Note: the PDK is modified. The flow below ran on IHP SG13G2 with a modified .lib file, in which the cells' delays, pin capacitances and power were randomly rescaled. The results are therefore not those of the original IHP SG13G2. The other PDK files (.lef, .gds, wire RC) are unchanged.

<file path="config.mk">
export PLATFORM = ihp-sg13g2
export DESIGN_NAME = muldiv_sequencer
export DESIGN_NICKNAME = d
export VERILOG_FILES = /design/src/rtl/muldiv_pkg.sv /design/src/rtl/muldiv_sign_fix.sv /design/src/rtl/muldiv_sequencer.sv
export SDC_FILE = /design/constraint.sdc
export NUM_CORES = 1
export LEC_CHECK = 0
export BUFFER_PORTS_ARGS = -buffer_cell sg13g2_buf_2
export CAP_MARGIN = 10
export CORE_MARGIN = 18
export CORE_UTILIZATION = 45
export DETAILED_ROUTE_END_ITERATION = 12
export GPL_ROUTABILITY_DRIVEN = 0
export HOLD_SLACK_MARGIN = 0.06
export LIB_FILES = /design/modified/sg13g2_stdcell_typ_1p20V_25C.lib
export PLACE_DENSITY_LB_ADDON = 0.15
export SLEW_MARGIN = 15
export SYNTH_ARGS = -nofsm -noshare
export SYNTH_HDL_FRONTEND = slang
export SYNTH_SLANG_ARGS = --single-unit
</file>
<file path="constraint.sdc">
create_clock -name clk -period 2.4 [get_ports clk]
set_input_delay 0.48 -clock clk [delete_from_list [all_inputs] [get_ports clk]]
set_output_delay 0.48 -clock clk [all_outputs]
set_load 0.05 [all_outputs]
</file>
<file path="src/rtl/muldiv_pkg.sv">
// Shared definitions for the RV32M multiply/divide sequencer: funct3 codes,
// FSM state encoding and operand signedness decode.
package muldiv_pkg;

    localparam int XLEN_DEF = 32;

    localparam logic [2:0] F3_MUL    = 3'b000;
    localparam logic [2:0] F3_MULH   = 3'b001;
    localparam logic [2:0] F3_MULHSU = 3'b010;
    localparam logic [2:0] F3_MULHU  = 3'b011;
    localparam logic [2:0] F3_DIV    = 3'b100;
    localparam logic [2:0] F3_DIVU   = 3'b101;
    localparam logic [2:0] F3_REM    = 3'b110;
    localparam logic [2:0] F3_REMU   = 3'b111;

    typedef enum logic [1:0] {
        IDLE = 2'd0,
        PREP = 2'd1,
        CALC = 2'd2,
        FIN  = 2'd3
    } state_t;

    function automatic logic op_signed_a(input logic [2:0] f3);
        return (f3 == F3_MULH) || (f3 == F3_MULHSU) || (f3 == F3_DIV) || (f3 == F3_REM);
    endfunction

    function automatic logic op_signed_b(input logic [2:0] f3);
        return (f3 == F3_MULH) || (f3 == F3_DIV) || (f3 == F3_REM);
    endfunction

endpackage

</file>
<file path="src/rtl/muldiv_sign_fix.sv">
// Conditional two's-complement negate; used both to take operand magnitudes
// and to restore the sign of the finished product, quotient or remainder.
module muldiv_sign_fix #(
    parameter int W = 32
) (
    input  logic [W-1:0] val_i,
    input  logic         neg_i,
    output logic [W-1:0] val_o
);

    always_comb begin
        val_o = val_i;
        if (neg_i) begin
            val_o = ~val_i + W'(1);
        end
    end

endmodule

</file>
<file path="src/rtl/muldiv_sequencer.sv">
// Iterative RV32M multiply/divide sequencer (shift-add / restoring divide).
// Define MULDIV_FAST_MUL_EN to compute multiplies with a single-cycle product in PREP.
//
// state | meaning
// IDLE  | waiting for start; operands latched on accept
// PREP  | magnitudes, sign flags, counter load; divide fast paths jump to FIN
// CALC  | one product/quotient bit per cycle for XLEN cycles
// FIN   | sign correction, result select, done pulse
module muldiv_sequencer
    import muldiv_pkg::*;
#(
    parameter int XLEN  = XLEN_DEF,
    parameter int CNT_W = $clog2(XLEN) + 1
) (
    input  logic            clk,
    input  logic            rst,
    input  logic            start,
    input  logic [2:0]      funct3,
    input  logic [XLEN-1:0] op_a,
    input  logic [XLEN-1:0] op_b,
    input  logic            flush,
    output logic            busy,
    output logic            stall,
    output logic            done,
    output logic [XLEN-1:0] result
);

    state_t              state_q, state_d;
    logic [2:0]          f3_q, f3_d;
    logic [XLEN-1:0]     a_q, a_d;
    logic [XLEN-1:0]     b_q, b_d;
    logic [XLEN-1:0]     mcand_q, mcand_d;
    logic [2*XLEN:0]     acc_q, acc_d;
    logic [CNT_W-1:0]    cnt_q, cnt_d;
    logic                neg_q, neg_d;
    logic                neg_rem_q, neg_rem_d;
    logic [XLEN-1:0]     result_q, result_d;

    logic                neg_a, neg_b;
    logic [XLEN-1:0]     abs_a, abs_b;
    logic                is_div, div_zero, div_ovf;
    logic [XLEN:0]       mul_sum;
    logic [XLEN+1:0]     div_diff;
    logic [2*XLEN-1:0]   prod_fix;
    logic [XLEN-1:0]     quo_fix, rem_fix;
    logic [XLEN-1:0]     fin_val;

    assign is_div   = f3_q[2];
    assign neg_a    = op_signed_a(f3_q) & a_q[XLEN-1];
    assign neg_b    = op_signed_b(f3_q) & b_q[XLEN-1];
    assign div_zero = is_div & (b_q == '0);
    // Only DIV/REM are signed divides, which is exactly is_div with a signed dividend.
    assign div_ovf  = is_div & op_signed_a(f3_q) & (a_q == {1'b1, {(XLEN-1){1'b0}}}) & (b_q == '1);

    muldiv_sign_fix #(.W(XLEN)) u_fix_a (.val_i(a_q), .neg_i(neg_a), .val_o(abs_a));
    muldiv_sign_fix #(.W(XLEN)) u_fix_b (.val_i(b_q), .neg_i(neg_b), .val_o(abs_b));

    muldiv_sign_fix #(.W(2*XLEN)) u_fix_prod (
        .val_i(acc_q[2*XLEN-1:0]), .neg_i(neg_q), .val_o(prod_fix)
    );
    muldiv_sign_fix #(.W(XLEN)) u_fix_quo (
        .val_i(acc_q[XLEN-1:0]), .neg_i(neg_q), .val_o(quo_fix)
    );
    muldiv_sign_fix #(.W(XLEN)) u_fix_rem (
        .val_i(acc_q[2*XLEN-1:XLEN]), .neg_i(neg_rem_q), .val_o(rem_fix)
    );

    // Multiply step: add multiplicand into the upper half when the LSB is set, then shift right.
    assign mul_sum  = acc_q[2*XLEN:XLEN] + (acc_q[0] ? {1'b0, mcand_q} : {(XLEN+1){1'b0}});
    // Divide step: trial-subtract the divisor from the left-shifted partial remainder.
    assign div_diff = {1'b0, acc_q[2*XLEN-1:XLEN-1]} - {2'b00, mcand_q};

`ifdef MULDIV_FAST_MUL_EN
    logic [2*XLEN-1:0] prod_fast;
    assign prod_fast = {{XLEN{1'b0}}, abs_a} * {{XLEN{1'b0}}, abs_b};
`endif

    always_comb begin
        fin_val = rem_fix;
        case (f3_q)
            F3_MUL:                       fin_val = prod_fix[XLEN-1:0];
            F3_MULH, F3_MULHSU, F3_MULHU: fin_val = prod_fix[2*XLEN-1:XLEN];
            F3_DIV, F3_DIVU:              fin_val = quo_fix;
            default:                      fin_val = rem_fix;
        endcase
    end

    always_comb begin
        state_d   = state_q;
        f3_d      = f3_q;
        a_d       = a_q;
        b_d       = b_q;
        mcand_d   = mcand_q;
        acc_d     = acc_q;
        cnt_d     = cnt_q;
        neg_d     = neg_q;
        neg_rem_d = neg_rem_q;
        result_d  = result_q;
        stall     = 1'b0;
        done      = 1'b0;

        case (state_q)
            IDLE: begin
                stall = start;
                if (start && !flush) begin
                    f3_d    = funct3;
                    a_d     = op_a;
                    b_d     = op_b;
                    state_d = PREP;
                end
            end
            PREP: begin
                stall     = 1'b1;
                neg_d     = neg_a ^ neg_b;
                neg_rem_d = neg_a;
                mcand_d   = abs_b;
                acc_d     = {{(XLEN+1){1'b0}}, abs_a};
                cnt_d     = CNT_W'(XLEN);
                state_d   = CALC;
                // Fast-path values are already final, so sign correction is disabled.
                if (div_zero) begin
                    acc_d     = {1'b0, a_q, {XLEN{1'b1}}};
                    neg_d     = 1'b0;
                    neg_rem_d = 1'b0;
                    state_d   = FIN;
                end else if (div_ovf) begin
                    acc_d     = {1'b0, {XLEN{1'b0}}, a_q};
                    neg_d     = 1'b0;
                    neg_rem_d = 1'b0;
                    state_d   = FIN;
                end
`ifdef MULDIV_FAST_MUL_EN
                else if (!is_div) begin
                    acc_d   = {1'b0, prod_fast};
                    state_d = FIN;
                end
`endif
            end
            CALC: begin
                stall = 1'b1;
                cnt_d = cnt_q - CNT_W'(1);
                if (is_div) begin
                    if (!div_diff[XLEN+1]) begin
                        acc_d = {div_diff[XLEN:0], acc_q[XLEN-2:0], 1'b1};
                    end else begin
                        acc_d = {acc_q[2*XLEN-1:0], 1'b0};
                    end
                end else begin
                    acc_d = {1'b0, mul_sum, acc_q[XLEN-1:1]};
                end
                if (cnt_q == CNT_W'(1)) begin
                    state_d = FIN;
                end
            end
            FIN: begin
                done     = 1'b1;
                result_d = fin_val;
                state_d  = IDLE;
            end
            default: state_d = IDLE;
        endcase

        // An aborted operation must leave no trace on done or result.
        if (flush && (state_q != IDLE)) begin
            state_d  = IDLE;
            done     = 1'b0;
            result_d = result_q;
        end
    end

    always_ff @(posedge clk or posedge rst) begin
        if (rst) begin
            state_q   <= IDLE;
            f3_q      <= '0;
            a_q       <= '0;
            b_q       <= '0;
            mcand_q   <= '0;
            acc_q     <= '0;
            cnt_q     <= '0;
            neg_q     <= 1'b0;
            neg_rem_q <= 1'b0;
            result_q  <= '0;
        end else begin
            state_q   <= state_d;
            f3_q      <= f3_d;
            a_q       <= a_d;
            b_q       <= b_d;
            mcand_q   <= mcand_d;
            acc_q     <= acc_d;
            cnt_q     <= cnt_d;
            neg_q     <= neg_d;
            neg_rem_q <= neg_rem_d;
            result_q  <= result_d;
        end
    end

    assign busy   = (state_q != IDLE);
    assign result = done ? fin_val : result_q;

endmodule

</file>
<file path="ihp-sg13g2_excerpts/config.mk">
# Excerpt of ihp-sg13g2/config.mk
# A value set with ?= is a default, which the design's own settings replace.
export DONT_USE_CELLS += \
sg13g2_lgcp_1 \
sg13g2_sighold \
sg13g2_slgcp_1 \
sg13g2_dfrbp_2
export IO_PLACER_V ?= Metal2
export IO_PLACER_H ?= Metal3
export CORE_MARGIN ?= 17.5
export PLACE_DENSITY ?= 0.65
export MIN_ROUTING_LAYER    ?= Metal2
export MAX_ROUTING_LAYER    ?= Metal5
</file>
<file path="ihp-sg13g2_excerpts/tech.lef">
# Excerpt of ihp-sg13g2/lef/sg13g2_tech.lef
LAYER Metal1
  TYPE ROUTING ;
  DIRECTION HORIZONTAL ;
  PITCH 0.42 ;
  WIDTH 0.16 ;
END Metal1
LAYER Metal2
  TYPE ROUTING ;
  DIRECTION VERTICAL ;
  PITCH 0.48 ;
  WIDTH 0.20 ;
END Metal2
LAYER Metal3
  TYPE ROUTING ;
  DIRECTION HORIZONTAL ;
  PITCH 0.42 ;
  WIDTH 0.20 ;
END Metal3
LAYER Metal4
  TYPE ROUTING ;
  DIRECTION VERTICAL ;
  PITCH 0.48 ;
  WIDTH 0.20 ;
END Metal4
LAYER Metal5
  TYPE ROUTING ;
  DIRECTION HORIZONTAL ;
  PITCH 0.42 ;
  WIDTH 0.20 ;
END Metal5
# Excerpt of ihp-sg13g2/lef/sg13g2_stdcell.lef
SITE CoreSite
  CLASS CORE ;
  SIZE 0.48 BY 3.78 ;
END CoreSite
</file>
<file path="ihp-sg13g2_excerpts/setRC.tcl">
# Excerpt of ihp-sg13g2/setRC.tcl
# Resistance in kohm and capacitance in pF, per um of wire. Final timing uses extracted values instead.
set_layer_rc -layer Metal2 -resistance 2.53519E-03 -capacitance 1.69121E-04
set_layer_rc -layer Metal3 -resistance 1.54329E-03 -capacitance 1.82832E-04
set_layer_rc -layer Metal4 -resistance 6.31424E-04 -capacitance 1.66454E-04
set_layer_rc -layer Metal5 -resistance 6.84051E-04 -capacitance 8.57431E-05
set_wire_rc -signal -resistance 2.07259E-03 -capacitance 1.73072E-04
set_wire_rc -clock -resistance 2.48603E-03 -capacitance 1.44812E-04
</file>
<file path="ihp-sg13g2_excerpts/modified/cells.lib">
/* Modified .lib (not the original IHP SG13G2 values) */
/* An excerpt, not the whole library; the values are the modified ones that the flow read. Cells:
   for some kinds of gate, the type with the most total area after synthesis of run 1. It also
   covers part of the worst setup path after layout of run 1. Delay tables are given for some arcs
   of that path, cut to the rows and columns near its slews and loads. Where several tables fit an
   arc's edges, the slowest sets its delay; tables that set no delay on this path are left out. The
   other tables are samples, cut to their first index points. Everything else is left out. */
/* /design/modified/sg13g2_stdcell_typ_1p20V_25C.lib (modified) */
library (sg13g2_stdcell_typ_1p20V_25C) {
  delay_model : table_lookup;
  capacitive_load_unit (1,pf);
  leakage_power_unit : "1pW";
  time_unit : "1ns";
  voltage_unit : "1V";
  nom_voltage : 1.2;
  power_lut_template (POWER_7x7ds1) {
    variable_1 : input_transition_time;
    variable_2 : total_output_net_capacitance;
  }
  lu_table_template (TIMING_DELAY_7x7ds1) {
    variable_1 : input_net_transition;
    variable_2 : total_output_net_capacitance;
  }
  power_lut_template (passive_POWER_7x1ds1) {
    variable_1 : input_transition_time;
  }
  cell (sg13g2_a21oi_1) {
    area : 9.072;
    cell_leakage_power : 131.649;
    pin (Y) {
      direction : "output";
      function : "!((A1*A2)+B1)";
      timing () {
        related_pin : "A1";
        timing_sense : negative_unate;
        timing_type : combinational;
        cell_rise (TIMING_DELAY_7x7ds1) {
          index_1 ("0.0186, 0.0966, 0.174");
          index_2 ("0.001, 0.0234, 0.039");
          values ( \
            "0.0426883, 0.16262, 0.24455", \
            "0.0661095, 0.192157, 0.274473", \
            "0.0789303, 0.216991, 0.300355" \
          );
        }
      }
    }
    pin (A1) {
      direction : "input";
      capacitance : 0.00304406;
    }
    pin (A2) {
      direction : "input";
      capacitance : 0.00307998;
    }
    pin (B1) {
      direction : "input";
      capacitance : 0.00290707;
    }
  }
  cell (sg13g2_and2_1) {
    area : 9.072;
    cell_leakage_power : 159.628;
    pin (X) {
      direction : "output";
      function : "(A*B)";
      timing () {
        related_pin : "A";
        timing_sense : positive_unate;
        timing_type : combinational;
        cell_rise (TIMING_DELAY_7x7ds1) {
          index_1 ("0.0186, 0.0966");
          index_2 ("0.001, 0.0234, 0.039");
          values ( \
            "0.0550269, 0.112118, 0.148392", \
            "0.0817444, 0.139643, 0.175854" \
          );
        }
      }
    }
    pin (A) {
      direction : "input";
      capacitance : 0.00236458;
    }
    pin (B) {
      direction : "input";
      capacitance : 0.00235859;
    }
  }
  cell (sg13g2_buf_1) {
    area : 7.2576;
    cell_leakage_power : 113.627;
    pin (X) {
      direction : "output";
      function : "A";
    }
    pin (A) {
      direction : "input";
      capacitance : 0.00278397;
    }
  }
  cell (sg13g2_buf_8) {
    area : 23.5872;
    pin (X) {
      direction : "output";
      function : "A";
      timing () {
        related_pin : "A";
        timing_sense : positive_unate;
        timing_type : combinational;
        cell_fall (TIMING_DELAY_7x7ds1) {
          index_1 ("0.0186, 0.0966, 0.174");
          index_2 ("0.001, 0.1872");
          values ( \
            "0.0567367, 0.115726", \
            "0.0901782, 0.150256", \
            "0.112443, 0.174469" \
          );
        }
      }
    }
    pin (A) {
      direction : "input";
      capacitance : 0.0105359;
    }
  }
  cell (sg13g2_dfrbpq_1) {
    area : 48.9888;
    cell_leakage_power : 515.621;
    pin (Q) {
      direction : "output";
      function : "IQ";
    }
    pin (CLK) {
      direction : "input";
      capacitance : 0.00268659;
      internal_power () {
        rise_power (passive_POWER_7x1ds1) {
          index_1 ("0.0186, 0.0966, 0.174");
          values ( \
            "0.0162388, 0.0156709, 0.0157097" \
          );
        }
      }
    }
    pin (D) {
      direction : "input";
      capacitance : 0.00137703;
    }
    pin (RESET_B) {
      direction : "input";
      capacitance : 0.00493406;
    }
    ff (IQ,IQN) {
      clear : "RESET_B'";
      clocked_on : "CLK";
      next_state : "D";
    }
  }
  cell (sg13g2_dfrbpq_2) {
    area : 50.8032;
    pin (Q) {
      direction : "output";
      function : "IQ";
      timing () {
        related_pin : "CLK";
        timing_sense : non_unate;
        timing_type : rising_edge;
        cell_fall (TIMING_DELAY_7x7ds1) {
          index_1 ("0.0186, 0.0966");
          index_2 ("0.001, 0.0468");
          values ( \
            "0.115089, 0.158127", \
            "0.141017, 0.184005" \
          );
        }
      }
    }
    pin (CLK) {
      direction : "input";
      capacitance : 0.00269569;
    }
    pin (D) {
      direction : "input";
      capacitance : 0.00138058;
    }
    pin (RESET_B) {
      direction : "input";
      capacitance : 0.0049768;
    }
    ff (IQ,IQN) {
      clear : "RESET_B'";
      clocked_on : "CLK";
      next_state : "D";
    }
  }
  cell (sg13g2_inv_1) {
    area : 5.4432;
    cell_leakage_power : 63.6332;
    pin (Y) {
      direction : "output";
      function : "!(A)";
      timing () {
        related_pin : "A";
        timing_sense : negative_unate;
        timing_type : combinational;
        cell_rise (TIMING_DELAY_7x7ds1) {
          index_1 ("0.0186, 0.0966");
          index_2 ("0.001, 0.0234");
          values ( \
            "0.0111049, 0.0458443", \
            "0.02151, 0.0687847" \
          );
        }
      }
    }
    pin (A) {
      direction : "input";
      capacitance : 0.00395708;
    }
  }
  cell (sg13g2_mux2_1) {
    area : 18.144;
    cell_leakage_power : 391.679;
    pin (X) {
      direction : "output";
      function : "(!S*A0)+(S*A1)";
    }
    pin (A0) {
      direction : "input";
      capacitance : 0.00269713;
    }
    pin (A1) {
      direction : "input";
      capacitance : 0.00279807;
    }
    pin (S) {
      direction : "input";
      capacitance : 0.0048988;
    }
  }
  cell (sg13g2_mux2_2) {
    area : 19.9584;
    pin (X) {
      direction : "output";
      function : "(!S*A0)+(S*A1)";
      timing () {
        related_pin : "A1";
        timing_sense : positive_unate;
        timing_type : combinational;
        cell_fall (TIMING_DELAY_7x7ds1) {
          index_1 ("0.0186, 0.0966");
          index_2 ("0.001, 0.0468, 0.078");
          values ( \
            "0.079626, 0.139815, 0.166412", \
            "0.102204, 0.16263, 0.189548" \
          );
        }
      }
    }
    pin (A0) {
      direction : "input";
      capacitance : 0.00268892;
    }
    pin (A1) {
      direction : "input";
      capacitance : 0.00278901;
    }
    pin (S) {
      direction : "input";
      capacitance : 0.00489091;
    }
  }
  cell (sg13g2_nand2_1) {
    area : 7.2576;
    cell_leakage_power : 77.9958;
    pin (Y) {
      direction : "output";
      function : "!(A*B)";
    }
    pin (A) {
      direction : "input";
      capacitance : 0.00360741;
    }
    pin (B) {
      direction : "input";
      capacitance : 0.00372265;
    }
  }
  cell (sg13g2_nand4_1) {
    area : 10.8864;
    pin (Y) {
      direction : "output";
      function : "!(A*B*C*D)";
      timing () {
        related_pin : "A";
        timing_sense : negative_unate;
        timing_type : combinational;
        cell_fall (TIMING_DELAY_7x7ds1) {
          index_1 ("0.0186, 0.0966");
          index_2 ("0.001, 0.0234, 0.039");
          values ( \
            "0.0308568, 0.127553, 0.193706", \
            "0.0449733, 0.145531, 0.211931" \
          );
        }
      }
    }
    pin (A) {
      direction : "input";
      capacitance : 0.00358879;
    }
    pin (B) {
      direction : "input";
      capacitance : 0.00376292;
    }
    pin (C) {
      direction : "input";
      capacitance : 0.00378634;
    }
    pin (D) {
      direction : "input";
      capacitance : 0.00374917;
    }
  }
  cell (sg13g2_nor2_1) {
    area : 7.2576;
    cell_leakage_power : 98.679;
    pin (Y) {
      direction : "output";
      function : "!(A+B)";
    }
    pin (A) {
      direction : "input";
      capacitance : 0.00325353;
    }
    pin (B) {
      direction : "input";
      capacitance : 0.00312339;
    }
  }
  cell (sg13g2_nor4_2) {
    area : 21.7728;
    pin (Y) {
      direction : "output";
      function : "!(A+B+C+D)";
      timing () {
        related_pin : "D";
        timing_sense : negative_unate;
        timing_type : combinational;
        cell_rise (TIMING_DELAY_7x7ds1) {
          index_1 ("0.0186, 0.0966, 0.174, 0.3294");
          index_2 ("0.001, 0.0468, 0.078");
          values ( \
            "0.0305103, 0.166558, 0.257066", \
            "0.0424032, 0.17911, 0.269968", \
            "0.0511609, 0.19249, 0.28326", \
            "0.0634104, 0.220691, 0.312" \
          );
        }
      }
    }
    pin (A) {
      direction : "input";
      capacitance : 0.006162;
    }
    pin (B) {
      direction : "input";
      capacitance : 0.00611736;
    }
    pin (C) {
      direction : "input";
      capacitance : 0.0060691;
    }
    pin (D) {
      direction : "input";
      capacitance : 0.00592135;
    }
  }
  cell (sg13g2_o21ai_1) {
    area : 9.072;
    cell_leakage_power : 134.238;
    pin (Y) {
      direction : "output";
      function : "!((A1+A2)*B1)";
      timing () {
        related_pin : "A2";
        timing_sense : negative_unate;
        timing_type : combinational;
        cell_rise (TIMING_DELAY_7x7ds1) {
          index_1 ("0.0186, 0.0966");
          index_2 ("0.001, 0.0234");
          values ( \
            "0.0415235, 0.153618", \
            "0.0624072, 0.178914" \
          );
        }
      }
      internal_power () {
        related_pin : "B1";
        rise_power (POWER_7x7ds1) {
          index_1 ("0.0186, 0.0966");
          index_2 ("0.001, 0.0234, 0.039");
          values ( \
            "0.00157079, 0.00204713, 0.00204006", \
            "0.00142854, 0.00182821, 0.00186435" \
          );
        }
      }
    }
    pin (A1) {
      direction : "input";
      capacitance : 0.00357384;
    }
    pin (A2) {
      direction : "input";
      capacitance : 0.00354104;
    }
    pin (B1) {
      direction : "input";
      capacitance : 0.00340221;
    }
  }
  cell (sg13g2_or2_1) {
    area : 9.072;
    cell_leakage_power : 124.087;
    pin (X) {
      direction : "output";
      function : "(A+B)";
    }
    pin (A) {
      direction : "input";
      capacitance : 0.00320937;
    }
    pin (B) {
      direction : "input";
      capacitance : 0.00298626;
    }
  }
  cell (sg13g2_or3_1) {
    area : 12.7008;
    pin (X) {
      direction : "output";
      function : "(A+B+C)";
      timing () {
        related_pin : "B";
        timing_sense : positive_unate;
        timing_type : combinational;
        cell_fall (TIMING_DELAY_7x7ds1) {
          index_1 ("0.0186, 0.0966, 0.174");
          index_2 ("0.001, 0.0234");
          values ( \
            "0.092237, 0.146228", \
            "0.112516, 0.166699", \
            "0.127562, 0.182884" \
          );
        }
      }
    }
    pin (A) {
      direction : "input";
      capacitance : 0.0033725;
    }
    pin (B) {
      direction : "input";
      capacitance : 0.00328592;
    }
    pin (C) {
      direction : "input";
      capacitance : 0.003124;
    }
  }
  cell (sg13g2_xnor2_1) {
    area : 14.5152;
    cell_leakage_power : 280.464;
    pin (Y) {
      direction : "output";
      function : "!(A^B)";
      internal_power () {
        related_pin : "B";
        rise_power (POWER_7x7ds1) {
          index_1 ("0.0186, 0.0966, 0.174");
          index_2 ("0.001, 0.0234, 0.039");
          values ( \
            "0.0124888, 0.0124369, 0.0121536", \
            "0.0119594, 0.0122069, 0.0121468", \
            "0.0119682, 0.0122288, 0.0121425" \
          );
        }
      }
    }
    pin (A) {
      direction : "input";
      capacitance : 0.00764563;
    }
    pin (B) {
      direction : "input";
      capacitance : 0.0069201;
    }
  }
  cell (sg13g2_xor2_1) {
    area : 14.5152;
    pin (X) {
      direction : "output";
      function : "(A^B)";
      timing () {
        related_pin : "B";
        timing_sense : positive_unate;
        timing_type : combinational;
        when : "!A";
        cell_rise (TIMING_DELAY_7x7ds1) {
          index_1 ("0.0186, 0.0966");
          index_2 ("0.001, 0.0234");
          values ( \
            "0.038178, 0.103707", \
            "0.0541498, 0.120786" \
          );
        }
      }
    }
    pin (A) {
      direction : "input";
      capacitance : 0.00781357;
    }
    pin (B) {
      direction : "input";
      capacitance : 0.00698443;
    }
  }
}
</file>
The following results are with the modified .lib, not the original.
# --- Word-level counts from Yosys, hierarchy flattened ---
# Cells that the tools add are included.
classes:
  n_reduce_logical: 19
  bitwise_logic: 13
  n_addsub: 8
  eq_ne: 14
  n_mux: 27
op_table:
  columns: ["op", "n"]
  rows:
  - ["2-to-1 mux 32 bit", 7]
  - ["2-to-1 mux 65 bit", 2]
  - ["one-hot mux 65 bit (2 select lines)", 1]
  - ["adder 32 x 1 -> 32 bit (second input constant)", 4]
  - ["2-to-1 mux 64 bit", 2]
  - ["NOT 32 bit", 4]
  - ["one-hot mux 32 bit (3 select lines)", 1]
  - ["adder 64 x 1 -> 64 bit (second input constant)", 1]
  - ["== test 32 bit (second input constant)", 2]
  - ["NOT 64 bit", 1]
  - ["subtractor 33 x 32 -> 34 bit", 1]
  - ["adder 33 x 32 -> 33 bit", 1]
  - ["logical NOT 32 bit", 1]
  - ["one-hot mux 6 bit (2 select lines)", 1]
  - ["== test 3 bit (second input constant)", 3]
  - ["2-to-1 mux 1 bit", 8]
  - ["one-hot mux 2 bit (4 select lines)", 1]
  - ["AND 1 bit", 6]
  - ["== test 3 x 2 -> 1 bit (second input constant)", 2]
  - ["== test 6 x 1 -> 1 bit (second input constant)", 1]
  - ["2-to-1 mux 2 bit", 3]
  - ["inequality test 3 bit (second input constant)", 2]
  - ["AND reduction 2 bit", 3]
  - ["subtractor 6 x 1 -> 6 bit (second input constant)", 1]
  - ["14 further kinds", 22]
word_totals:
  wordCells: 91
  input_bits: 71
  out_inout_bits: 35
  regBits: 206

# --- Logic depth before layout (Yosys ltp) ---
# Gate-level depths: netlist of run 1.
logic_depth:
  depth_word: 11
  mapped_depth: 21
  depth_no_buf: 13

# --- By module ---
# Synthesis of run 1 repeated with hierarchy kept, for this count alone.
hier_totals:
  cells_unflattened: 2568
  area_unflattened_um2: 34849.1
modules_own_cells:
  columns: ["mod", "seq_area_each_um2", "area_per_inst_um2", "cells_per_inst", "instances"]
  rows:
  - ["muldiv_sequencer", 10091.7, 27892.7, 1952, 1]
  - ["muldiv_sign_fix at u_fix_a ...", 0.0, 1115.9, 98, 4]
  - ["muldiv_sign_fix at u_fix_prod", 0.0, 2493.0, 224, 1]

# --- Least setup slack after synthesis of run 1 ---
# OpenSTA, ideal clock, no wires.
synth_path:
  kind: "reg2out"
  from: "reg acc_q[0]"
  to: "out result[27]"
  n_path_buf: 6
  t_required_ps: 1920
  path_slack_ps: 20
  arrival_time_ps: 1900
  path_stages_with_launch: 19
  cell_sequence: "dfrbpq_1 buf_4 or4_1 buf_2 nor4_2 nand4_1 nor4_2 nand4_1 or3_1 buf_2 or3_1 buf_2 or3_1 buf_4 buf_8 o21ai_1 a21o_1 a221oi_1 o21ai_1"
synth_between:
  elab_chain_len: 5
  elab_cells_between_ends: 8
  classes_between: "2 x add/sub; 4 x mux; 2 x bitwise"
synth_lines:
  columns: ["element", "line_no", "rtl"]
  rows:
  - ["from (decl)", "muldiv_sequencer.sv:33", "logic [2*XLEN:0] acc_q, acc_d;"]
  - ["from (signal assigned)", "muldiv_sequencer.sv:178", "acc_q <= '0;"]
  - ["from (signal assigned)", "muldiv_sequencer.sv:189", "acc_q <= acc_d;"]
  - ["NOT 64 bit / NOT 32 bit (equally long branches)", "muldiv_sign_fix.sv:14", "val_o = ~val_i + W'(1);"]
  - ["adder 64 x 1 -> 64 bit / adder 32 x 1 -> 32 bit (equally long branches)", "muldiv_sign_fix.sv:14", null]
  - ["2-to-1 mux 64 bit / 2-to-1 mux 32 bit (equally long branches)", "muldiv_sign_fix.sv:13", "if (neg_i) begin"]
  - ["one-hot mux 32 bit (3 select lines) (*)", "muldiv_sequencer.sv:80", "case (f3_q)"]
  - ["2-to-1 mux 32 bit (*)", "muldiv_sequencer.sv:198", "assign result = done ? fin_val : result_q;"]
  - ["to (decl)", "muldiv_sequencer.sv:25", "output logic [XLEN-1:0] result"]
# Mark *: on every way between the ends. The rest lies on a longest branch, timed or not.

# --- Final worst setup path of run 1 ---
layout_path:
  from: "reg acc_q[0]"
  to: "out result[14]"
# Same word-level chain as after synthesis.

# --- Cells and area after synthesis of run 1, for the excerpt's cell types ---
synth_cells_by_type:
  columns: ["lib_cell", "n", "total_area_um2"]
  rows:
  - ["dfrbpq_1", 206, 10091.7]
  - ["xnor2_1", 217, 3149.8]
  - ["o21ai_1", 328, 2975.6]
  - ["nand2_1", 304, 2206.3]
  - ["mux2_1", 102, 1850.7]
  - ["buf_1", 246, 1785.4]
  - ["a21oi_1", 153, 1388.0]
  - ["nor2_1", 187, 1357.2]
  - ["xor2_1", 41, 595.1]
  - ["inv_1", 91, 495.3]
  - ["and2_1", 40, 362.9]
  - ["nand4_1", 31, 337.5]
  - ["or2_1", 31, 281.2]
  - ["or3_1", 18, 228.6]
  - ["buf_8", 9, 212.3]
  - ["nor4_2", 4, 87.1]
  - ["other types (17)", 586, 6342.8]
  - ["total", 2594, 33747.5]

# --- Cell delays on the worst setup path of the routed design of run 1 ---
# Loads are pin plus wire capacitance. Wire resistance can move a delay away from a plain table lookup.
layout_path_start:
  kind: "reg2out"
  launch_clk_at_ns: 0.3056
layout_arcs:
  columns: ["lib_cell", "pins", "edge_in_out", "input_wire_delay_ns", "input_slew_ns", "output_load_pF", "cell_delay_ns"]
  rows:
  - ["dfrbpq_2", "CLK -> Q", "rise -> fall", 0.0000, 0.0251, 0.0090, 0.1247]
  - ["or4_1", "A -> X", "fall -> fall", 0.0001, 0.0192, 0.0141, 0.1707]
  - ["nor4_2", "D -> Y", "fall -> rise", 0.0002, 0.0557, 0.0102, 0.0634]
  - ["nand4_1", "A -> Y", "rise -> fall", 0.0001, 0.0708, 0.0160, 0.1067]
  - ["nor4_2", "D -> Y", "fall -> rise", 0.0003, 0.1109, 0.0138, 0.0824]
  - ["nand4_1", "A -> Y", "rise -> fall", 0.0002, 0.0867, 0.0119, 0.0918]
  - ["or3_1", "C -> X", "fall -> fall", 0.0002, 0.0890, 0.0079, 0.1164]
  - ["or3_1", "B -> X", "fall -> fall", 0.0000, 0.0342, 0.0126, 0.1243]
  - ["or3_2", "C -> X", "fall -> fall", 0.0001, 0.0449, 0.0801, 0.2090]
  - ["buf_8", "A -> X", "fall -> fall", 0.0032, 0.1100, 0.0152, 0.0986]
  - ["buf_8", "A -> X", "fall -> fall", 0.0003, 0.0221, 0.0171, 0.0633]
  - ["o21ai_1", "A2 -> Y", "fall -> rise", 0.0001, 0.0197, 0.0085, 0.0794]
  - ["xor2_1", "B -> X", "rise -> rise", 0.0001, 0.0850, 0.0042, 0.0613]
  - ["o21ai_1", "A2 -> Y", "rise -> fall", 0.0000, 0.0361, 0.0077, 0.0522]
  - ["mux2_2", "A1 -> X", "fall -> fall", 0.0001, 0.0519, 0.0167, 0.1098]
  - ["buf_8", "A -> X", "fall -> fall", 0.0002, 0.0378, 0.0535, 0.0811]
layout_path_end:
  arrival_time_ns: 1.9471
  t_required_ns: 1.9200
  path_slack_ns: -0.0271

The following results are with the modified .lib, not the original.
==> reports/results.ini, run 1 <==
[outcome]
status=finished with violations
failed_checks=setup timing

[worst_setup_path]
arrival_ns=1.95
critPathRequiredTime_ns=1.92
crit_fanout=8
endpoint_kind=output pin
worst-setup-path-type=reg2out
critPathLaunchType=flop

[synth]
synthFlopType=dfrbpq_1
synth_xor_area_share_pct=11.1
ys_types=33
synth_nets=2665
synth_compound_area_share_pct=20.5
synth_mux_area_share_pct=5.48
syn-cell-area_um2=33800
syn_inst=2594
synth_comb_area_leader=simple AND/OR/NAND/NOR gates
ys_ff_latch=206
seq_area_frac_synth_pct=29.9
synth_area_per_cell_um2=13.0
synth_simple_gate_area_share_pct=22.9
ys_warn_count=1

[timing]
fin_ws_ns=-0.0271
finalCritPeriodShare_pct=101
skew_ns=0.0146
fin_setup_tns_ns=-0.164
drv_fanout=0
tightest_slew_ns=0.430
grt_setup_unrepaired=yes
slew_headroom_pct=82.9
fmax_mhz=412
finalHoldViolations=0
post-route-min-period_ns=2.43
final_max_slew_viol_count=0
setup_viol=13

[cts]
tritoncts=done
cts_buffers=31
cts_max_level=2
cts_hold_buf=0
cts_root_buf=buf_8
clk_pin_slew_ns=0.03
clkLatencyLatePin_ns=0.32
cts_sinks=206
cts_max_path_buffers=3

[drt]
ant_nets=0
via_per_inst=6.81
drt-initial-drc-count=1611
drc=0
routedWlPerCell_um=31.6
dr.pass1.iters=5
wl_um=87600
num_vias=18900

[floorplanning]
start_util_pct=45.3
well_tap_count=0
core.rowCount=72
fp.dieH_um=310
design.core.area_um2=74500
fp.dieArea_um2=96000
die_x_um=310
ios=106

[global_routing]
grt_max_degree=9
antenna_found_initial=0
grt_usage_pct=11.7
first_global_vias=18600
overflow=0
grt_first_pass_wirelength_um=133000

[pwr]
peakVddDrop_mv=21.7
clkPwrFrac_pct=13.0
p_leak_uw=3.63
switchingPower_uw=9600
intPower_uw=17600
p_per_area_nw_per_um2=747
power_frac_comb_pct=48.5
switching_share_pct=35.3
seqPwrFrac_pct=38.5

[flow_run]
max-cap-violations=0

[finish]
nets=2839
final_util_pct=48.9
fillers=4554
final_layout_size_suffix_gt1_share_pct=6.97
final_common_cell=buf_1
n_antenna_cell=0
syn_to_final_growth_pct=7.93
mostFrequentLayoutCells=buf_1 (355), o21ai_1 (328), nand2_1 (303)

[hold_path]
hp-class=reg2reg

[place]
hpwl_um=70800
io_buffers=105

## timing repair
item                                    CTS  global route
endpoints found under the setup margin   32            34
pin swaps                                18            33
gates resized for setup                  35            48
setup buffers                            16            26
## sequential cells by signal, summed over array words and instances (netlist names)
register   flops
neg_rem_q      1
state_q        2
b_q           32
mcand_q       32
a_q           32
result_q      32
cnt_q          6
neg_q          1
acc_q         65
f3_q           3
## routing by layer
| metal | track usage (%) | share of wire, % | wire length [um] | vias to the layer above |
|---|---|---|---|---|
| Metal5 | 0 | 0.045 | 39 | - |
| Metal4 | 0.554 | 6.0 | 5250 | 7 |
| Metal3 | 19.2 | 46 | 40700 | 732 |
| Metal2 | 27.9 | 47 | 41600 | 8810 |
| Metal1 | - | - | - | 9307 |
## path summary, 6_finish.rpt
kind | start | end | slack, ns | depth (start not counted)
worst max-delay path | acc_q[0] | result[14] | -0.03 | 15
worst min-delay path | mcand_q[25] | mcand_q[25] | 0.19 | 2
min in group asynchronous | rst | cnt_q[5] | 0.47 | 2
max in group asynchronous | rst | result_q[5] | 1.32 | 5
worst min register to register | mcand_q[25] | mcand_q[25] | 0.19 | 2
worst max register to register | acc_q[0] | acc_q[58] | 0.18 | 15
## critical path, stage by stage, from the launching register on
cell and delay (ns):
dfrbpq_2 0.12, or4_1 0.17, nor4_2 0.06, nand4_1 0.11
nor4_2 0.08, nand4_1 0.09, or3_1 0.12, or3_1 0.12
or3_2 0.21, buf_8 0.10, buf_8 0.06, o21ai_1 0.08
xor2_1 0.06, o21ai_1 0.05, mux2_2 0.11, buf_8 0.08
## area by class of cell
class	instances	area (um^2)	area share (%)
Clock buffer	34	1400	3.85
Sequential cell	206	10100	27.7
Timing Repair Buffer	479	4100	11.2
Multi-Input combinational cell	1958	20300	55.8
Inverter	92	503	1.38
## cells in the mapped netlist (all sizes together), types with 43 or more instances
library cell | number | share of area, %
inv | 92 | 1.5
nor3 | 56 | 1.5
nand2b | 54 | 1.5
a22oi | 105 | 3.4
dfrbpq | 206 | 30
mux2 | 102 | 5.5
o21ai | 328 | 8.8
nor2 | 187 | 4.0
nand2 | 304 | 6.5
a21oi | 156 | 4.2
nor2b | 47 | 1.3
nand3 | 79 | 2.1
buf | 338 | 8.6
a21o | 43 | 1.6
a221oi | 56 | 2.4
xnor2 | 217 | 9.3
## cell families (layout without fill, tap and decap cells)
logic type	after synthesis	after routing
AOI/OAI and AO/OA	688	688
xor gates and xnor gates	258	258
buffers and inverters	430	605
DFF	206	206
muxes	102	102
and+or+nand+nor	910	910
## power groups by stage
stage / clock [uW] / combinational, uW / sequential [uW]
global route: 3700 / 14200 / 10600
floorplan: 0 / 10900 / 9600
detailed placement: 0 / 12600 / 10500
finish: 3530 / 13200 / 10500
global placement: 0 / 12400 / 10500
CTS: 3560 / 12800 / 10500
## stage by stage
stage / total power (uW) / hold WS (ns) / instance area, um^2 / cells / setup slack [ns]
5_1_grt: 28600 / 0.198 / 36400 / 2769 / -0.164
6_report: 27200 / 0.187 / 36400 / 2769 / -0.0271
2_1_floorplan: 20500 / 0.179 / 33800 / 2594 / 0.0201
4_1_cts: 26800 / 0.190 / 36000 / 2745 / -0.0593
3_5_place_dp: 23100 / 0.185 / 34300 / 2696 / 0.0596
3_3_place_gp: 22900 / 0.182 / 34300 / 2694 / 0.118
No activity file was read; power rests on OpenSTA's default activity.
==> inputs of run 2 (changes only) <==
PLACE_DENSITY_LB_ADDON = unset   (was 0.15)
clock period = 2.2 ns   (was 2.4 ns; I/O delays follow)
The following results are with the modified .lib, not the original.
==> run 2 against run 1 <==
Effect of this change: the flow still finishes with violations (setup timing); highest routed layer unchanged; critical endpoint is now result[16]; critical path depth decreased by 1; total power grew 9.9%; via count is 1.6% higher; combinational power up 11%; sequential power is 9% higher; critical path type unchanged; hold slack gained 0.0099 ns; non-clock buffer count grew 15; worst setup slack worse by 0.18 ns; clock power grew 9.3%; largest power group unchanged; clock skew fell by 0.0044 ns; wire length fell by 1.8%.
==> reports/results.ini, run 2 (synthesis results as in run 1) <==
[cts]
tritoncts=done
cts_buffers=31
cts_max_level=2
clk_pin_slew_ns=0.03
cts_sinks=206
cts_root_buf=buf_8
cts_hold_buf=0
clkLatencyLatePin_ns=0.31
cts_max_path_buffers=3

[floorplanning]
design.core.area_um2=74500
ios=106
start_util_pct=45.3
fp.dieArea_um2=96000
fp.dieH_um=310
well_tap_count=0
die_x_um=310
core.rowCount=72

[timing]
final_max_slew_viol_count=0
post-route-min-period_ns=2.40
grt_setup_unrepaired=yes
finalCritPeriodShare_pct=109
setup_viol=32
drv_fanout=0
slew_headroom_pct=81.4
tightest_slew_ns=0.467
fin_ws_ns=-0.203
skew_ns=0.0102
finalHoldViolations=0
fmax_mhz=416

[pwr]
p_leak_uw=3.62
total_power_uw=29900
peakVddDrop_mv=25.9
p_per_area_nw_per_um2=812

[drt]
drt-initial-drc-count=1573
dr.pass1.iters=5
metal3_length_um=38700
via_per_inst=6.88
routedWlPerCell_um=30.9
wl_um=86000
drc=0
wl_metal4_um=6490
wirelength_metal2_um=40500
num_vias=19200
ant_nets=0

[global_routing]
grt_usage_pct=11.5
first_global_vias=18800
grt_max_degree=9
grt_first_pass_wirelength_um=132000
overflow=0
antenna_found_initial=0

[place]
placed_cells=2723
post-place-ws_ns=0.00724
hpwl_um=69300
io_buffers=105

[outcome]
failed_checks=setup timing
status=finished with violations

[worst_setup_path]
worst-setup-path-type=reg2out
crit_family=simple AND/OR/NAND/NOR gates
cp_cell_sequence=or4_1 > nor4_2 > nand4_1 > nor4_2 > nand4_1 > or3_1 > or3_1 > or3_2 > buf_8 > buf_1 > nor3_2 > o21ai_1 > a22oi_1 > buf_4
cp_slowest_cell=or3_2
crit_fanout=6
critPathLaunchType=flop
critPathRequiredTime_ns=1.76
arrival_ns=1.96
max_stage_delay_ns=0.17
cp.buffers_inverters=3
endpoint_kind=output pin

[finish]
regArea_um2=10100
n_antenna_cell=0
final_layout_size_suffix_gt1_share_pct=7.79
syn_to_final_growth_pct=9.04
fillers=4473
multiInputGateArea_um2=20400
final_common_cell=buf_1
largest_reg_flops=65
largest_register=acc_q
nets=2854
fin_cells=2784
mostFrequentLayoutCells=buf_1 (351), o21ai_1 (328), nand2_1 (302)

[flow_run]
max-cap-violations=0

[hold_path]
hp-class=reg2reg

-- run 2: changes by cell type in the layout (fill, tap and decap cells not counted), moves of 4 or more --
cell and change:
buf_1 -4, dfrbpq_2 -5, buf_2 +10, a21oi_1 -5
buf_4 -6, dfrbpq_1 +5, buf_8 +14, mux2_1 -7
mux2_2 +7, a21oi_2 +5
-- run 2: timing repair --
item,4_1_cts,5_1_grt
pin swaps,27,23
setup buffers,9,18
setup endpoints to repair,32,39
resized for setup,64,45
endpoints found under the hold margin,0,0
-- run 2: routing by layer --
layer / track usage [%] / share of wire (%) / up-vias
Metal5: 0 / 0.38 / -
Metal4: 1.14 / 7.5 / 39
Metal3: 18.3 / 45 / 882
Metal2: 27.4 / 47 / 8883
Metal1: - / - / 9349
-- run 2: through the flow --
stage	util, %	instance area, um^2	hold slack, ns	setup TNS [ns]
detailed placement	46.4	34500	0.188	0
floorplan	-	33800	0.179	-0.344
global placement	46.4	34500	0.186	0
finish	49.4	36800	0.197	-4.88
global route	49.4	36800	0.199	-10.11
CTS	48.9	36400	0.195	-5.40
-- run 2: worst paths after layout --
path                            cells past startpoint         end  slack [ns]  startpoint
worst max-delay path                               14  result[16]       -0.20    acc_q[1]
worst min-delay path                                2   acc_q[64]        0.20   acc_q[64]
worst max register to register                     14   acc_q[58]        0.16   acc_q[32]
worst min register to register                      2   acc_q[64]        0.20   acc_q[64]
max in group asynchronous                           5   acc_q[43]        1.25         rst
min in group asynchronous                           2     a_q[24]        0.35         rst
-- run 2: tightest hold or removal path, cell delays in order, from the launching register on --
cell and delay (ns):
dfrbpq_1 0.13, nand3_1 0.02, nand2_1 0.02
-- run 2: final cells by class --
cell class / instances / share of cell area (%)
inverters: 92 / 1.37
clock buffers: 34 / 3.81
repair buffers: 494 / 12.1
multi-input cells: 1958 / 55.3
flip-flops and latches: 206 / 27.4
-- run 2: power by group --
group | switching, uW | internal [uW]
clock | 1250 | 2610
combinational | 8000 | 6680
sequential | 1240 | 10100
total | 10500 | 19400
==> inputs of run 3 (changes only) <==
CORE_ASPECT_RATIO = 1.2   (was unset)
The following results are with the modified .lib, not the original.
==> run 3 against run 2 <==
Effect of this change: the run still ends with setup timing unresolved; critical path depth stayed put; worst setup slack gained 0.11 ns; global-route usage fell by 0.55 points.
==> reports/results.ini, run 3 (synthesis results as in run 1) <==
[outcome]
status=finished with violations
failed_checks=setup timing

[finish]
regArea_um2=10100
largest_reg_flops=65
fillers=4514
mostFrequentLayoutCells=buf_1 (334), o21ai_1 (328), nand2_1 (303)
nets=2836
final_layout_size_suffix_gt1_share_pct=7.52
n_antenna_cell=0
multiInputGateArea_um2=20300
largest_register=acc_q
final_util_pct=49.1
syn_to_final_growth_pct=8.47
final_common_cell=buf_1

[worst_setup_path]
cp_cell_sequence=or4_1 > nor4_2 > nand4_1 > nor4_2 > nand4_1 > or3_1 > or3_1 > or3_2 > buf_1 > o21ai_1 > a21o_1 > a221oi_1 > o21ai_1 > buf_4
endpoint_kind=output pin
cp_slowest_cell=or3_2
reg2reg_depth=15
max_stage_delay_ns=0.20
critPathLaunch=acc_q[0]
critPathRequiredTime_ns=1.76
worst-setup-path-type=reg2out
arrival_ns=1.86
critPathLaunchType=flop
crit_fanout=7
r2r_start=acc_q[0]

[timing]
drv_fanout=0
finalCritPeriodShare_pct=104
setup_viol=28
skew_ns=0.0109
finalHoldViolations=0
post-route-min-period_ns=2.30
final_max_slew_viol_count=0
fmax_mhz=435
slew_headroom_pct=85.6
fin_ws_ns=-0.0962
tightest_slew_ns=0.361
grt_setup_unrepaired=yes
fin_setup_tns_ns=-1.19

[cts]
cts_max_level=2
cts_sinks=206
tritoncts=done
clk_pin_slew_ns=0.03
cts_hold_buf=0
cts_root_buf=buf_16
cts_buffers=31
clkLatencyLatePin_ns=0.25
cts_max_path_buffers=3

[drt]
routedWlPerCell_um=29.7
drc=0
ant_nets=0
num_vias=18900
drt-initial-drc-count=1478
dr.pass1.iters=5
via_per_inst=6.83
wl_um=82100

[hold_path]
hold_path.startpoint=acc_q[64]
hp-class=reg2reg
whs_path_depth=2

[global_routing]
antenna_found_initial=0
busiest_layer=Metal2
first_global_vias=17900
grt_first_pass_wirelength_um=124000
grt_usage_pct=10.9
overflow=0
metal3_usage_pct=17.1
grtUsagemetal2_pct=26.9
grt_util_metal4_pct=0.543
grt_max_degree=9

[floorplanning]
design.core.area_um2=74500
fp.dieArea_um2=96100
ios=106
start_util_pct=45.3
fp.dieH_um=336
die_x_um=286
core.rowCount=79
well_tap_count=0

[flow_run]
max-cap-violations=0

[pwr]
p_per_area_nw_per_um2=809
peakVddDrop_mv=34.0
p_leak_uw=3.64

[place]
hpwl_um=66700
io_buffers=105

==> run 3: changes by cell type in the layout (fill, tap and decap cells not counted), moves of 2 or more <==
cell     change
a21oi_1      +2
mux2_1       +9
a21oi_2      -2
nor3_1       -2
buf_4       +10
buf_1       -17
mux2_2       -9
nor3_2       +2
buf_16       +4
buf_8       -17
buf_2        +2
==> run 3: final timing paths <==
check / endpoint / slack [ns]
worst max register to register: acc_q[57] / 0.13
min in group asynchronous: acc_q[32] / 0.58
max in group asynchronous: a_q[14] / 1.13
worst min-delay path: acc_q[64] / 0.20
worst max-delay path: result[27] / -0.1
worst min register to register: acc_q[64] / 0.20
==> run 3: per-layer routing <==
| layer | share of wire [%] | wire length [um] |
|---|---|---|
| Metal3 | 44 | 35900 |
| Metal5 | 0.14 | 117 |
| Metal2 | 49 | 40000 |
| Metal4 | 7.4 | 6090 |
==> run 3: final cells by class <==
class                   count  area share [%]
clock buffers              34            4.13
inverters                  92            1.38
multi-input cells        1958            55.6
repair buffers            476            11.4
flip-flops and latches    206            27.6
==> run 3: through the flow <==
| stage | total power [uW] | hold slack, ns | std cells | instance area, um^2 | setup WS, ns |
|---|---|---|---|---|---|
| 2_1_floorplan | 22400 | 0.179 | 2594 | 33800 | -0.114 |
| 3_3_place_gp | 24700 | 0.189 | 2706 | 34400 | 0.0637 |
| 3_5_place_dp | 24900 | 0.189 | 2706 | 34400 | 0.0359 |
| 4_1_cts | 29300 | 0.195 | 2748 | 36300 | -0.135 |
| 5_1_grt | 31000 | 0.206 | 2766 | 36600 | -0.241 |
| 6_report | 29600 | 0.197 | 2766 | 36600 | -0.0962 |
==> run 3: worst max-delay path: cells and delay by family (launching register included) <==
family | cells | cell delay (ns)
AOI/OAI and AO/OA | 4 | 0.34
buffers and inverters | 2 | 0.23
DFF | 1 | 0.12
and+or+nand+nor | 8 | 0.94
==> run 3: report_power, final <==
group / switching, uW / internal [uW]
combinational: 7620 / 6490
clock: 1220 / 2840
sequential: 1320 / 10100
total: 10200 / 19400
==> run 3: repair_timing <==
action,in CTS,in global routing
resized for setup,55,33
pin swaps,26,30
setup endpoints to repair,32,46
setup buffers,8,19
gates cloned,0,0
hold endpoints to repair,0,0
